<file path="src/rtl/dac_spi_tx_if.sv">
`default_nettype none
// ============================================================================
// Interface : dac_spi_tx_if
// Purpose   : Core-side strobe/data and DAC pin bundle for dac_spi_tx.
// Revision  : 1.0  initial release
// ============================================================================
interface dac_spi_tx_if;
  logic        start;
  logic [31:0] wdata;
  logic        dac_sclk;
  logic        dac_cs_n;
  logic        dac_mosi;
  logic        busy;
  logic        done;
  logic        overrun;

  // Core side: issues samples, observes status and pins
  modport master (
    output start, wdata,
    input  dac_sclk, dac_cs_n, dac_mosi, busy, done, overrun
  );

  // Transmitter side
  modport slave (
    input  start, wdata,
    output dac_sclk, dac_cs_n, dac_mosi, busy, done, overrun
  );
endinterface
`default_nettype wire

</file>
<file path="src/rtl/dac_spi_tx.sv">
`default_nettype none
// ============================================================================
// Module    : dac_spi_tx
// Purpose   : SPI mode-0 transmitter sending {CMD, sample} frames to a DAC,
//             with a one-deep pending buffer for back-to-back samples.
// Revision  : 1.0  initial release
// ============================================================================
module dac_spi_tx #(
  parameter int                 DATA_W  = 12,
  parameter int                 CMD_W   = 4,
  parameter logic [CMD_W-1:0]   CMD     = 4'b0011,
  parameter int                 CLK_DIV = 4
) (
  input  wire logic     clock,
  input  wire logic     nReset,
  dac_spi_tx_if.slave   bus
);

  localparam int FRAME_W = CMD_W + DATA_W;
  localparam int CNT_W   = (CLK_DIV > 1) ? $clog2(CLK_DIV) : 1;
  localparam int BIT_W   = (FRAME_W > 1) ? $clog2(FRAME_W) : 1;
  localparam logic [CNT_W-1:0] CNT_LAST = CNT_W'(CLK_DIV - 1);
  localparam logic [BIT_W-1:0] BIT_LAST = BIT_W'(FRAME_W - 1);

  typedef enum logic [2:0] {
    S_IDLE  = 3'd0,
    S_LEAD  = 3'd1,
    S_HIGH  = 3'd2,
    S_LOW   = 3'd3,
    S_TRAIL = 3'd4,
    S_GAP   = 3'd5
  } state_t;

  state_t             state;
  logic [CNT_W-1:0]   cnt;
  logic [BIT_W-1:0]   bitcnt;
  logic [FRAME_W-1:0] shreg;
  logic [DATA_W-1:0]  pend_data;
  logic               pend_full;
  logic               sclk_q, cs_n_q, mosi_q, busy_q, done_q, overrun_q;

  logic [FRAME_W-1:0] new_frame;
  logic [FRAME_W-1:0] gap_frame;
  logic               cnt_end;
  logic               gap_end;
  logic               gap_direct;
  logic               capture;
  logic               overwrite;

  assign new_frame  = {CMD, bus.wdata[DATA_W-1:0]};
  // Pending sample takes priority at the end of the gap; a start landing in
  // that same cycle with nothing pending is launched directly.
  assign gap_frame  = pend_full ? {CMD, pend_data} : new_frame;
  assign cnt_end    = (cnt == CNT_LAST);
  assign gap_end    = (state == S_GAP) && cnt_end;
  assign gap_direct = gap_end && !pend_full && bus.start;
  assign capture    = bus.start && (state != S_IDLE) && !gap_direct;
  // A full buffer being drained by the gap this cycle is not an overwrite.
  assign overwrite  = bus.start && (state != S_IDLE) && pend_full && !gap_end;

  // Upper register bits carry no DAC information.
  generate
    if (DATA_W < 32) begin : g_unused_hi
      wire unused_hi = ^bus.wdata[31:DATA_W];
    end
  endgenerate

  // Frame sequencer, divider, pending buffer and all registered pin outputs
  always_ff @(posedge clock or negedge nReset) begin
    if (!nReset) begin
      state     <= S_IDLE;
      cnt       <= '0;
      bitcnt    <= '0;
      shreg     <= '0;
      pend_data <= '0;
      pend_full <= 1'b0;
      sclk_q    <= 1'b0;
      cs_n_q    <= 1'b1;
      mosi_q    <= 1'b0;
      busy_q    <= 1'b0;
      done_q    <= 1'b0;
      overrun_q <= 1'b0;
    end else begin
      done_q    <= 1'b0;
      overrun_q <= overwrite;

      if (capture) begin
        pend_data <= bus.wdata[DATA_W-1:0];
        pend_full <= 1'b1;
      end else if (gap_end && pend_full) begin
        pend_full <= 1'b0;
      end

      // Every non-idle state ends when the divider wraps
      if (state != S_IDLE) begin
        cnt <= cnt_end ? '0 : cnt + CNT_W'(1);
      end

      case (state)
        S_IDLE: begin
          if (bus.start) begin
            shreg  <= new_frame;
            bitcnt <= '0;
            cnt    <= '0;
            cs_n_q <= 1'b0;
            mosi_q <= new_frame[FRAME_W-1];
            busy_q <= 1'b1;
            state  <= S_LEAD;
          end
        end
        S_LEAD: begin
          if (cnt_end) begin
            sclk_q <= 1'b1;
            state  <= S_HIGH;
          end
        end
        S_HIGH: begin
          if (cnt_end) begin
            sclk_q <= 1'b0;
            if (bitcnt == BIT_LAST) begin
              state <= S_TRAIL;
            end else begin
              shreg  <= shreg << 1;
              mosi_q <= shreg[FRAME_W-2];
              bitcnt <= bitcnt + BIT_W'(1);
              state  <= S_LOW;
            end
          end
        end
        S_LOW: begin
          if (cnt_end) begin
            sclk_q <= 1'b1;
            state  <= S_HIGH;
          end
        end
        S_TRAIL: begin
          if (cnt_end) begin
            cs_n_q <= 1'b1;
            mosi_q <= 1'b0;
            done_q <= 1'b1;
            state  <= S_GAP;
          end
        end
        S_GAP: begin
          if (cnt_end) begin
            if (pend_full || bus.start) begin
              shreg  <= gap_frame;
              bitcnt <= '0;
              cs_n_q <= 1'b0;
              mosi_q <= gap_frame[FRAME_W-1];
              state  <= S_LEAD;
            end else begin
              busy_q <= 1'b0;
              state  <= S_IDLE;
            end
          end
        end
        default: begin
          state  <= S_IDLE;
          sclk_q <= 1'b0;
          cs_n_q <= 1'b1;
          mosi_q <= 1'b0;
          busy_q <= pend_full;
        end
      endcase
    end
  end

  assign bus.dac_sclk = sclk_q;
  assign bus.dac_cs_n = cs_n_q;
  assign bus.dac_mosi = mosi_q;
  assign bus.busy     = busy_q;
  assign bus.done     = done_q;
  assign bus.overrun  = overrun_q;

endmodule
`default_nettype wire

</file>
<file path="src/flat_wrapper.sv">
// flat-port wrapper written by rule: the top's interface ports become plain ports
module dac_spi_tx_flat 
#(
  parameter int                 DATA_W  = 12,
  parameter int                 CMD_W   = 4,
  parameter logic [CMD_W-1:0]   CMD     = 4'b0011,
  parameter int                 CLK_DIV = 4
)
  (clock, nReset, bus_start, bus_wdata, bus_dac_sclk, bus_dac_cs_n, bus_dac_mosi, bus_busy, bus_done, bus_overrun);
  dac_spi_tx_if bus_i ();
  input  wire logic clock;
  input  wire logic nReset;
  input wire logic [$bits(bus_i.start)-1:0] bus_start;
  input wire logic [$bits(bus_i.wdata)-1:0] bus_wdata;
  output wire logic [$bits(bus_i.dac_sclk)-1:0] bus_dac_sclk;
  output wire logic [$bits(bus_i.dac_cs_n)-1:0] bus_dac_cs_n;
  output wire logic [$bits(bus_i.dac_mosi)-1:0] bus_dac_mosi;
  output wire logic [$bits(bus_i.busy)-1:0] bus_busy;
  output wire logic [$bits(bus_i.done)-1:0] bus_done;
  output wire logic [$bits(bus_i.overrun)-1:0] bus_overrun;
  assign bus_i.start = bus_start;
  assign bus_i.wdata = bus_wdata;
  assign bus_dac_sclk = bus_i.dac_sclk;
  assign bus_dac_cs_n = bus_i.dac_cs_n;
  assign bus_dac_mosi = bus_i.dac_mosi;
  assign bus_busy = bus_i.busy;
  assign bus_done = bus_i.done;
  assign bus_overrun = bus_i.overrun;
  dac_spi_tx #(.DATA_W(DATA_W), .CMD_W(CMD_W), .CMD(CMD), .CLK_DIV(CLK_DIV)) u_core (.clock(clock), .nReset(nReset), .bus(bus_i));
endmodule
</file>
<file path="config.mk">
export PLATFORM = asap7
export DESIGN_NAME = dac_spi_tx_flat
export DESIGN_NICKNAME = d
export VERILOG_FILES = /design/src/rtl/dac_spi_tx_if.sv /design/src/rtl/dac_spi_tx.sv /design/src/flat_wrapper.sv
export SDC_FILE = /design/constraint.sdc
export NUM_CORES = 1
export LEC_CHECK = 0
export BUFFER_PORTS_ARGS = -buffer_cell BUFx4_ASAP7_75t_R
export CORE_ASPECT_RATIO = 1.25
export CORE_MARGIN = 0.5
export CORE_UTILIZATION = 51
export CORNER = WC
export CTS_CLUSTER_DIAMETER = 8
export DETAILED_ROUTE_END_ITERATION = 8
export PLACE_DENSITY = 0.8
export SLEW_MARGIN = 20
export SYNTH_ARGS = -nofsm -noshare
export SYNTH_HDL_FRONTEND = slang
export SYNTH_SLANG_ARGS = --single-unit
</file>
<file path="constraint.sdc">
# times in ps, capacitances in fF
create_clock -name clock -period 760 [get_ports clock]
set_input_delay 114 -clock clock [delete_from_list [all_inputs] [get_ports clock]]
set_output_delay 114 -clock clock [all_outputs]
set_load 0.5 [all_outputs]
</file>
==> flow_metrics.tcl, run 1 <==
set metrics [dict create \
    post-cts-setup-buffers 0 \
    arrival_ps 636 \
    synth_top_cells_by_area "DFFASRHQNx1 47%, NAND2x1 8.3%, OA21x2 8.2%, AO21x1 6.6%, OAI22x1 4.6%" \
    maxSlewViolCount 0 \
    worstSetupStartpointType "register" \
    endpoint_kind "register" \
    p_total_w 0.000220 \
    cts_tree "built" \
    timing.setup.tns_ps 0 \
    syn_inst 236 \
    status "finished clean" \
    start_util_pct 53.3 \
    area_delta_synth_final_pct 14.9 \
    die_height_um 10.2 \
    worst_slack_ps 205 \
    cts.sinks 43 \
    cap_violations 0 \
    die_x_um 8.37 \
    clockBufferDepth 2 \
    fin_nets 325 \
    synth_top_flop_cell "DFFASRHQNx1" \
    coreArea_um2 65.0 \
    ys_seq_area_share_pct 47.1 \
    syn_area_per_cell_um2 0.147 \
    yosysTopAreaCell "DFFASRHQNx1" \
    critPathRequiredTime_ps 840 \
    slew_headroom_pct 29.8 \
    gp_congestion 0.516 \
    hp-class "in2async" \
    grt_pass1_wl_um 970 \
    grt_max_degree 44 \
    layout-drive-gt1-share_pct 25.4 \
    postRouteWirelength_um 567 \
    final_cell_mix "43 x DFFASRHQNx1, 43 x TIEHIx1, 33 x NAND2x1" \
    fin_crit_ps 555 \
    cts-root-buf "BUFx2" \
    htreeDepth 2 \
    track_usage_pct 8.99 \
    vias 2345 \
    grt_setup_unrepaired "false" \
    drt_first_pass_iters 3 \
    ant_nets 0 \
    hold_violations 0 \
    dp_slack_ps 200 \
    min_period_over_period_pct 73.1 \
    drtIter0Drc 58 \
    route.detailed.drc 0 \
    power_density_mw_per_mm2 5530 \
    worstSetupPathType "reg2reg" \
    dp_hpwl_um 375 \
    timing.hold.ws_ps 48.0 \
    die-area_um2 85.5 \
    ys_async_sr_fraction_pct 100 \
    fmax_ghz 1.80 \
    ir_drop_v 0.00149 \
    num_rows 33 \
    port_buffers 20 \
    p_leak_nw 353 \
    final_util_pct 61.3 \
    clk_pin_slew_ps 65 \
    synth_top_area_share_pct 47.1 \
    cts_hold_buf 0 \
    io_pins 41 \
    synth.distinct_cells 33 \
    clk_latency_ps 81 \
    skew_ps 8.92 \
    nFillCells 325 \
    worst_slew_pin_slew_ps 225 \
    cts-resized-gates 0 \
    first_global_vias 2212 \
    grt_remaining_overflow 0 \
    ys_ff_latch 43 \
    diodes 0 \
    wl_per_cell_um 1.59 \
    final-setup-viol-count 0 \
    cts_buffers 5 \
    vias_per_cell 6.57 \
    yosysWarnings 1 \
    syn_area_um2 34.6 \
    crit_path_max_fanout 35 \
]
==> metal layers <==
metal | up-vias | routed length, um | part of all wire, % | track usage [%]
M7 | - | 0 | 0 | 0
M6 | 0 | 0 | 0 | 0
M5 | 0 | 11 | 1.9 | 2.01
M4 | 18 | 40 | 7.1 | 2.48
M3 | 109 | 305 | 54 | 19.3
M2 | 1335 | 209 | 37 | 20.0
M1 | 883 | - | - | -
==> final timing paths <==
kind	cells after the start	from	endpoint	slack (ps)
min in group clock	2	bus_start	u_core.bus.overrun$_DFF_PN0_	66
setup reg to reg	6	u_core.state[0]$_DFFE_PN0P_	u_core.shreg[10]$_DFFE_PN0P_	205
max in group asynchronous	1	nReset	u_core.bus.dac_cs_n$_DFFE_PN1P_	626
hold / removal	1	nReset	u_core.shreg[4]$_DFFE_PN0P_	48
hold reg to reg	2	u_core.bus.dac_sclk$_DFFE_PN0P_	u_core.bus.dac_sclk$_DFFE_PN0P_	101
setup / recovery	6	u_core.state[0]$_DFFE_PN0P_	u_core.shreg[10]$_DFFE_PN0P_	205
==> area by class of cell <==
type	count	area, um2	area share (%)
multi-input combinational	154	15.8	39.7
inverter	19	0.846	2.12
timing repair buffer	24	2.33	5.86
tap	66	1.92	4.83
clock buffer	7	0.642	1.61
tie	43	1.88	4.72
sequential	43	16.3	40.9
clock inverter	1	0.0875	0.220
==> flip-flops by register name, summed over array words and instances, names as in the netlist <==
name                 flops
u_core.bitcnt            4
u_core.bus.busy          1
u_core.bus.dac_cs_n      1
u_core.bus.dac_mosi      1
u_core.bus.dac_sclk      1
u_core.bus.done          1
u_core.bus.overrun       1
u_core.cnt               2
u_core.pend_data        12
u_core.pend_full         1
u_core.shreg            15
u_core.state             3
==> cells in the mapped netlist (2+ instances only) <==
library cell,count
AND2x2,5
NOR2x1,5
DFFASRHQNx1,43
NAND2x1,33
OR2x2,4
AO22x1,3
OAI21x1,4
BUFx6f,2
AO21x1,26
OR4x1,4
AND3x1,6
AO221x1,2
AO32x1,6
OA21x2,28
OAI22x1,11
BUFx3,5
INVx1,18
BUFx2,11
AND5x1,2
OR3x1,5
==> logic make-up (layout without fill, tap and decap cells) <==
family / after synthesis / in the layout / share of synthesized area (%)
and+or+nand+nor: 68 / 68 / 18.0
DFF: 43 / 43 / 47.1
buffers and inverters: 38 / 51 / 7.20
other: 1 / 43 / 0.126
xor gates and xnor gates: 1 / 1 / 0.463
AOI/OAI and AO/OA: 85 / 85 / 27.1
==> power by group <==
part	internal, W	leakage, nW	switching (W)
Combinational	0.0000528	233	0.0000498
Sequential	0.0000718	109	0.0000170
Clock	0.0000112	11.3	0.0000172
Total	0.000136	353	0.0000840
==> stage by stage <==
| step | area (um2) | cells |
|---|---|---|
| finish | 39.8 | 357 |
| global placement | 39.1 | 349 |
| detailed placement | 39.1 | 349 |
| CTS | 39.8 | 357 |
| global route | 39.8 | 357 |
| floorplan | 36.5 | 278 |
==> critical path, cell delays in order (launching register included) <==
cell and delay [ps]:
DFFASRHQNx1 164, INVx1 54, AND5x1 81, AO211x2 140, BUFx2 71, NAND2x1 15, OA21x2 27
No activity file was read; power rests on OpenSTA's default activity.
==> run 2, diff against run 1 <==
--- a/config.mk
+++ b/config.mk
@@ -12,7 +12,7 @@
 export CORNER = WC
 export CTS_CLUSTER_DIAMETER = 8
 export DETAILED_ROUTE_END_ITERATION = 8
-export PLACE_DENSITY = 0.8
+export PLACE_DENSITY = 0.83
 export SLEW_MARGIN = 20
 export SYNTH_ARGS = -nofsm -noshare
 export SYNTH_HDL_FRONTEND = slang
==> constraint.sdc (replaced) <==
# times in ps, capacitances in fF
create_clock -name clock -period 455 [get_ports clock]
set_input_delay 68.25 -clock clock [delete_from_list [all_inputs] [get_ports clock]]
set_output_delay 68.25 -clock clock [all_outputs]
set_load 0.5 [all_outputs]
==> flow_metrics.tcl, run 2 (synthesis results as in run 1) <==
set metrics [dict create \
    status "finished clean" \
    worstSetupPathType "reg2reg" \
    htreeDepth 2 \
    grt_remaining_overflow 0 \
    p_int_w 0.000248 \
    crit_cells 7 \
    port_buffers 20 \
    arrival_ps 501 \
    route.detailed.drc 0 \
    final-setup-viol-count 0 \
    timing.setup.tns_ps 0 \
    p_seq_share_pct 35.9 \
    reg2reg_slack_ps 10 \
    hold_violations 0 \
    worstSetupStartpointType "register" \
    die_height_um 10.2 \
    comb_power_share_pct 51.3 \
    fin_crit_ps 445 \
    reg2reg_depth 7 \
    p_sw_share_pct 37.5 \
    fmax_ghz 2.25 \
    gp_congestion 0.532 \
    final_util_pct 64.4 \
    vias_per_cell 6.55 \
    cts_buffers 5 \
    grt_setup_unrepaired "false" \
    timing.hold.ws_ps 0.906 \
    regMostFlops "u_core.shreg" \
    die-area_um2 85.5 \
    vias 2490 \
    p_leak_nw 397 \
    coreArea_um2 65.0 \
    drt_first_pass_iters 4 \
    clockBufferDepth 2 \
    num_rows 33 \
    cts_hold_buf 0 \
    io_pins 41 \
    power_density_mw_per_mm2 9490 \
    final_cell_mix "43 x DFFASRHQNx1, 43 x TIEHIx1, 33 x NAND2x1" \
    postRouteWirelength_um 592 \
    endpoint_kind "register" \
    power_switching_w 0.000149 \
    ant_nets 0 \
    hp-class "in2async" \
    drtIter0Drc 55 \
    track_usage_pct 9.44 \
    pwr-share-clk_pct 12.8 \
    crit_buf_inv 2 \
    dpl_cell_area_um2 40.6 \
    grt_pass1_wl_um 1020 \
    area_delta_synth_final_pct 20.8 \
    maxSlewViolCount 0 \
    min_period_over_period_pct 97.7 \
    ir_drop_v 0.00236 \
    cap_violations 0 \
    critPathTopFamily "simple AND/OR/NAND/NOR gates" \
    clk_pin_slew_ps 63 \
    crit_path_max_fanout 8 \
    cts-resized-gates 0 \
    worstPathCellList "BUFx6f, OR4x1, OR2x2, AO211x2, BUFx2, NAND2x1, OA21x2" \
    layout-drive-gt1-share_pct 30.9 \
    cts.sinks 43 \
    critPathRequiredTime_ps 511 \
    cts-root-buf "BUFx2" \
    cts_tree "built" \
    largest_reg_flops 15 \
    skew_ps 8.82 \
    slew_headroom_pct 50.4 \
    nFillCells 336 \
    worst_slew_pin_slew_ps 159 \
    cp_slowest_cell "DFFASRHQNx1" \
    diodes 0 \
    start_util_pct 53.3 \
    worst_path_largest_cell_delay_ps 106 \
    reg.largest.list "u_core.shreg x15, u_core.pend_data x12, u_core.bitcnt x4" \
    first_global_vias 2302 \
    die_x_um 8.37 \
    fin_nets 348 \
    dp_hpwl_um 418 \
    clk_latency_ps 83 \
    grt_max_degree 44 \
    design_area_um2 41.9 \
    wl_per_cell_um 1.56 \
]
[run 2: cell types whose count changed in the layout (fill, tap and decap cells not counted)]
cell    change
BUFx2      +15
INVx3       +1
BUFx3       +4
BUFx8       +1
BUFx6f      +3
INVx4       -1
[run 2: worst paths after layout]
kind	startpoint	end
max reg2reg	u_core.state[2]$_DFFE_PN0P_	u_core.shreg[12]$_DFFE_PN0P_
max in group asynchronous	nReset	u_core.bus.dac_cs_n$_DFFE_PN1P_
min reg2reg	u_core.bus.dac_sclk$_DFFE_PN0P_	u_core.bus.dac_sclk$_DFFE_PN0P_
min	nReset	u_core.pend_data[5]$_DFFE_PN0P_
max	u_core.state[2]$_DFFE_PN0P_	u_core.shreg[12]$_DFFE_PN0P_
min in group clock	bus_wdata[5]	u_core.pend_data[5]$_DFFE_PN0P_
[run 2: power groups by stage]
stage                     registers [W]  clock network (W)  logic (W)
final                          0.000143          0.0000507   0.000204
after global routing           0.000145          0.0000534   0.000214
after global placement         0.000146                  0   0.000196
after detailed placement       0.000146                  0   0.000199
after floorplan                0.000143                  0   0.000171
after CTS                      0.000143          0.0000508   0.000202
[run 2: final cells by class]
| type | count | area [um2] | area share (%) |
|---|---|---|---|
| Clock inverter | 1 | 0.0729 | 0.174 |
| Multi-Input combinational cell | 154 | 15.8 | 37.8 |
| Inverter | 19 | 0.846 | 2.02 |
| Sequential cell | 43 | 16.3 | 38.9 |
| Tie cell | 43 | 1.88 | 4.49 |
| Tap cell | 66 | 1.92 | 4.60 |
| Clock buffer | 7 | 0.744 | 1.78 |
| Timing Repair Buffer | 47 | 4.29 | 10.2 |
[run 2: per-stage QoR]
stage	worst slack, ps	total power, W	instances
finish	10.4	0.000397	380
global route	2.40	0.000412	380
CTS	0.0959	0.000396	377
detailed placement	4.02	0.000345	367
global placement	6.85	0.000342	367
floorplan	10.8	0.000314	278
[run 2: repair_timing]
item,CTS,global route
setup endpoints to repair,1,13
setup buffers,2,3
cloned,0,0
[run 2: worst reg2reg max path, stage by stage (launching register included)]
cell	delay, ps
DFFASRHQNx1	106
BUFx6f	40
OR4x1	71
OR2x2	44
AO211x2	48
BUFx2	53
NAND2x1	24
OA21x2	34
[run 2: routing by layer]
| layer | wire length, um | track usage [%] |
|---|---|---|
| M7 | 0 | 0 |
| M6 | 0 | 0 |
| M5 | 9 | 2.32 |
| M4 | 41 | 2.23 |
| M3 | 324 | 20.3 |
| M2 | 215 | 21.1 |
==> run 3, diff against run 2 <==
--- a/config.mk
+++ b/config.mk
@@ -5,6 +5,7 @@
 export SDC_FILE = /design/constraint.sdc
 export NUM_CORES = 1
 export LEC_CHECK = 0
+export ABC_AREA = 1
 export BUFFER_PORTS_ARGS = -buffer_cell BUFx4_ASAP7_75t_R
 export CORE_ASPECT_RATIO = 1.25
 export CORE_MARGIN = 0.5
@@ -12,7 +13,7 @@
 export CORNER = WC
 export CTS_CLUSTER_DIAMETER = 8
 export DETAILED_ROUTE_END_ITERATION = 8
-export PLACE_DENSITY = 0.83
+export PLACE_DENSITY = 0.82
 export SLEW_MARGIN = 20
 export SYNTH_ARGS = -nofsm -noshare
 export SYNTH_HDL_FRONTEND = slang
==> flow_metrics.tcl, run 3 <==
set metrics [dict create \
    dp_hpwl_um 506 \
    io_pins 41 \
    diodes 0 \
    clockBufferDepth 2 \
    fin_nets 437 \
    syn_area_per_cell_um2 0.132 \
    status "finished clean" \
    port_buffers 20 \
    cts_tree "built" \
    synth.distinct_cells 36 \
    crit_path_max_fanout 20 \
    track_usage_pct 8.43 \
    postRouteWirelength_um 673 \
    ys_async_sr_fraction_pct 100 \
    wl_per_cell_um 1.41 \
    cts_buffers 5 \
    cts-root-buf "BUFx2" \
    hp-class "in2async" \
    dp_slack_ps 1.11 \
    final-setup-viol-count 0 \
    maxSlewViolCount 0 \
    die-area_um2 108 \
    syn_area_um2 44.8 \
    slew_headroom_pct 40.7 \
    worst_slack_ps 12.0 \
    fmax_ghz 2.26 \
    worstSetupPathType "reg2reg" \
    coreArea_um2 85.3 \
    gp_congestion 0.532 \
    ys_seq_area_share_pct 36.4 \
    worstSetupStartpointType "register" \
    grt_max_degree 44 \
    layout-drive-gt1-share_pct 19.4 \
    ys_ff_latch 43 \
    endpoint_kind "register" \
    largest_reg_flops 15 \
    nFillCells 449 \
    timing.setup.tns_ps 0 \
    wl_m3_um 379 \
    wl_m4_um 36 \
    cap_violations 0 \
    regMostFlops "u_core.shreg" \
    synth_top_area_share_pct 36.4 \
    worst_slew_pin_slew_ps 190 \
    reg2reg_slack_ps 12 \
    cts_hold_buf 0 \
    regArea_um2 16.3 \
    syn_inst 339 \
    num_rows 38 \
    clk_pin_slew_ps 55 \
    first_global_vias 2824 \
    m2_length_um 245 \
    synth.most_common_cell "OAI21x1" \
    drtIter0Drc 28 \
    drt_first_pass_iters 4 \
    route.detailed.drc 0 \
    yosysTopAreaCell "DFFASRHQNx1" \
    synth_top_flop_cell "DFFASRHQNx1" \
    clk_latency_ps 82 \
    htreeDepth 2 \
    arrival_ps 491 \
    start_util_pct 52.5 \
    final_cell_mix "69 x OAI21x1, 59 x INVx1, 43 x DFFASRHQNx1, 43 x TIEHIx1, 35 x NAND2x1" \
    grt_setup_unrepaired "false" \
    multi_input_area_um2 23.4 \
    critPathRequiredTime_ps 503 \
    reg.largest.list "u_core.shreg x15, u_core.pend_data x12, u_core.bitcnt x4" \
    fin_crit_ps 443 \
    vias_per_cell 5.96 \
    skew_ps 9.00 \
    power_density_mw_per_mm2 9880 \
    die_x_um 9.38 \
    synth_top_cells_by_area "DFFASRHQNx1 36%, OAI21x1 18%, NAND2x1 6.8%, NOR2x1 6.1%, INVx1 5.8%" \
    die_height_um 11.5 \
    ant_nets 0 \
    grt_pass1_wl_um 1210 \
    yosysWarnings 1 \
    synth_common_cells "69 x OAI21x1, 59 x INVx1, 43 x DFFASRHQNx1" \
    cts.sinks 43 \
    vias 2857 \
    p_leak_nw 469 \
    hold_violations 0 \
    grt_remaining_overflow 0 \
    reg2reg_from "u_core.state[2]$_DFFE_PN0P_" \
    min_period_over_period_pct 97.4 \
    reg2reg_depth 9 \
    final_util_pct 59.6 \
    area_delta_synth_final_pct 13.6 \
    ir_drop_v 0.00270 \
    layout_commonest_cell "OAI21x1" \
    reg2reg_to "u_core.shreg[1]$_DFFE_PN0P_" \
]
## run 3: changes by cell type in the layout (fill, tap and decap cells not counted), sizes merged, moves of 9 or more
| cell | previous run | this run |
|---|---|---|
| AND2 | 5 | 15 |
| AO21 | 26 | 5 |
| BUF | 54 | 39 |
| INV | 20 | 65 |
| NOR2 | 5 | 36 |
| OA21 | 28 | 4 |
| OAI21 | 4 | 69 |
| OAI22 | 11 | 2 |
| OR3 | 5 | 15 |
## run 3: cells by family (layout without fill, tap and decap cells)
kind of cell | Yosys count | after routing | share of synthesized area, %
compound gates | 95 | 95 | 25.7
fa+ha+maj | 1 | 1 | 0.293
buf+inv | 82 | 104 | 11.3
flops | 43 | 43 | 36.4
other cells | 1 | 43 | 0.0977
simple gates | 117 | 117 | 26.2
## run 3: how the worst max path moves through the flow
stage | end | start | cells after the start
detailed placement | u_core.shreg[3]$_DFFE_PN0P_ | u_core.state[1]$_DFFE_PN0P_ | 7
floorplan | u_core.shreg[11]$_DFFE_PN0P_ | u_core.state[2]$_DFFE_PN0P_ | 8
global placement | u_core.shreg[4]$_DFFE_PN0P_ | u_core.state[1]$_DFFE_PN0P_ | 6
CTS | u_core.shreg[1]$_DFFE_PN0P_ | u_core.state[2]$_DFFE_PN0P_ | 9
global route | u_core.shreg[3]$_DFFE_PN0P_ | u_core.cnt[1]$_DFF_PN0_ | 6
finish | u_core.shreg[1]$_DFFE_PN0P_ | u_core.state[2]$_DFFE_PN0P_ | 9
## run 3: per-layer routing
layer	GRT usage (%)	vias up	part of all wire, %
M2	18.1	1590	36
M4	1.72	17	5.3
M5	2.16	0	1.8
M6	0	0	0
M7	0	-	0
M1	-	1151	-
M3	18.7	99	56
## run 3: area by class of cell
class | count | area share (%)
multi-input combinational | 213 | 45.9
sequential | 43 | 32.0
timing repair buffer | 31 | 6.25
inverter | 65 | 6.16
tap | 76 | 4.36
tie | 43 | 3.70
clock buffer | 8 | 1.55
## run 3: metrics by stage
step,area (um2),instances,hold WS [ps],power (W)
floorplan,46.6,381,25.4,0.000427
global placement,49.9,470,96.8,0.000449
detailed placement,49.9,470,98.2,0.000453
CTS,50.8,479,7.47,0.000504
global route,50.9,479,5.03,0.000525
finish,50.9,479,5.50,0.000502
## run 3: power by group
group,switching [W],internal [W]
clock network,0.0000271,0.0000220
logic,0.000179,0.000112
registers,0.0000248,0.000137
## run 3: worst max-delay path, cell delays in order, from the launching register on
cell and delay (ps):
DFFASRHQNx1 97, BUFx5 55, INVx8 20, NAND3x2 32, NOR2x1 38, INVx1 30
NAND2x1 25, BUFx5 60, OAI21x1 28, OAI21x1 15
## run 3: what timing repair did
action                                  4_1_cts  5_1_grt
gates cloned                                  0        0
setup buffers                                 1        0
endpoints found under the setup margin       19       26
gates resized for setup                       1        3
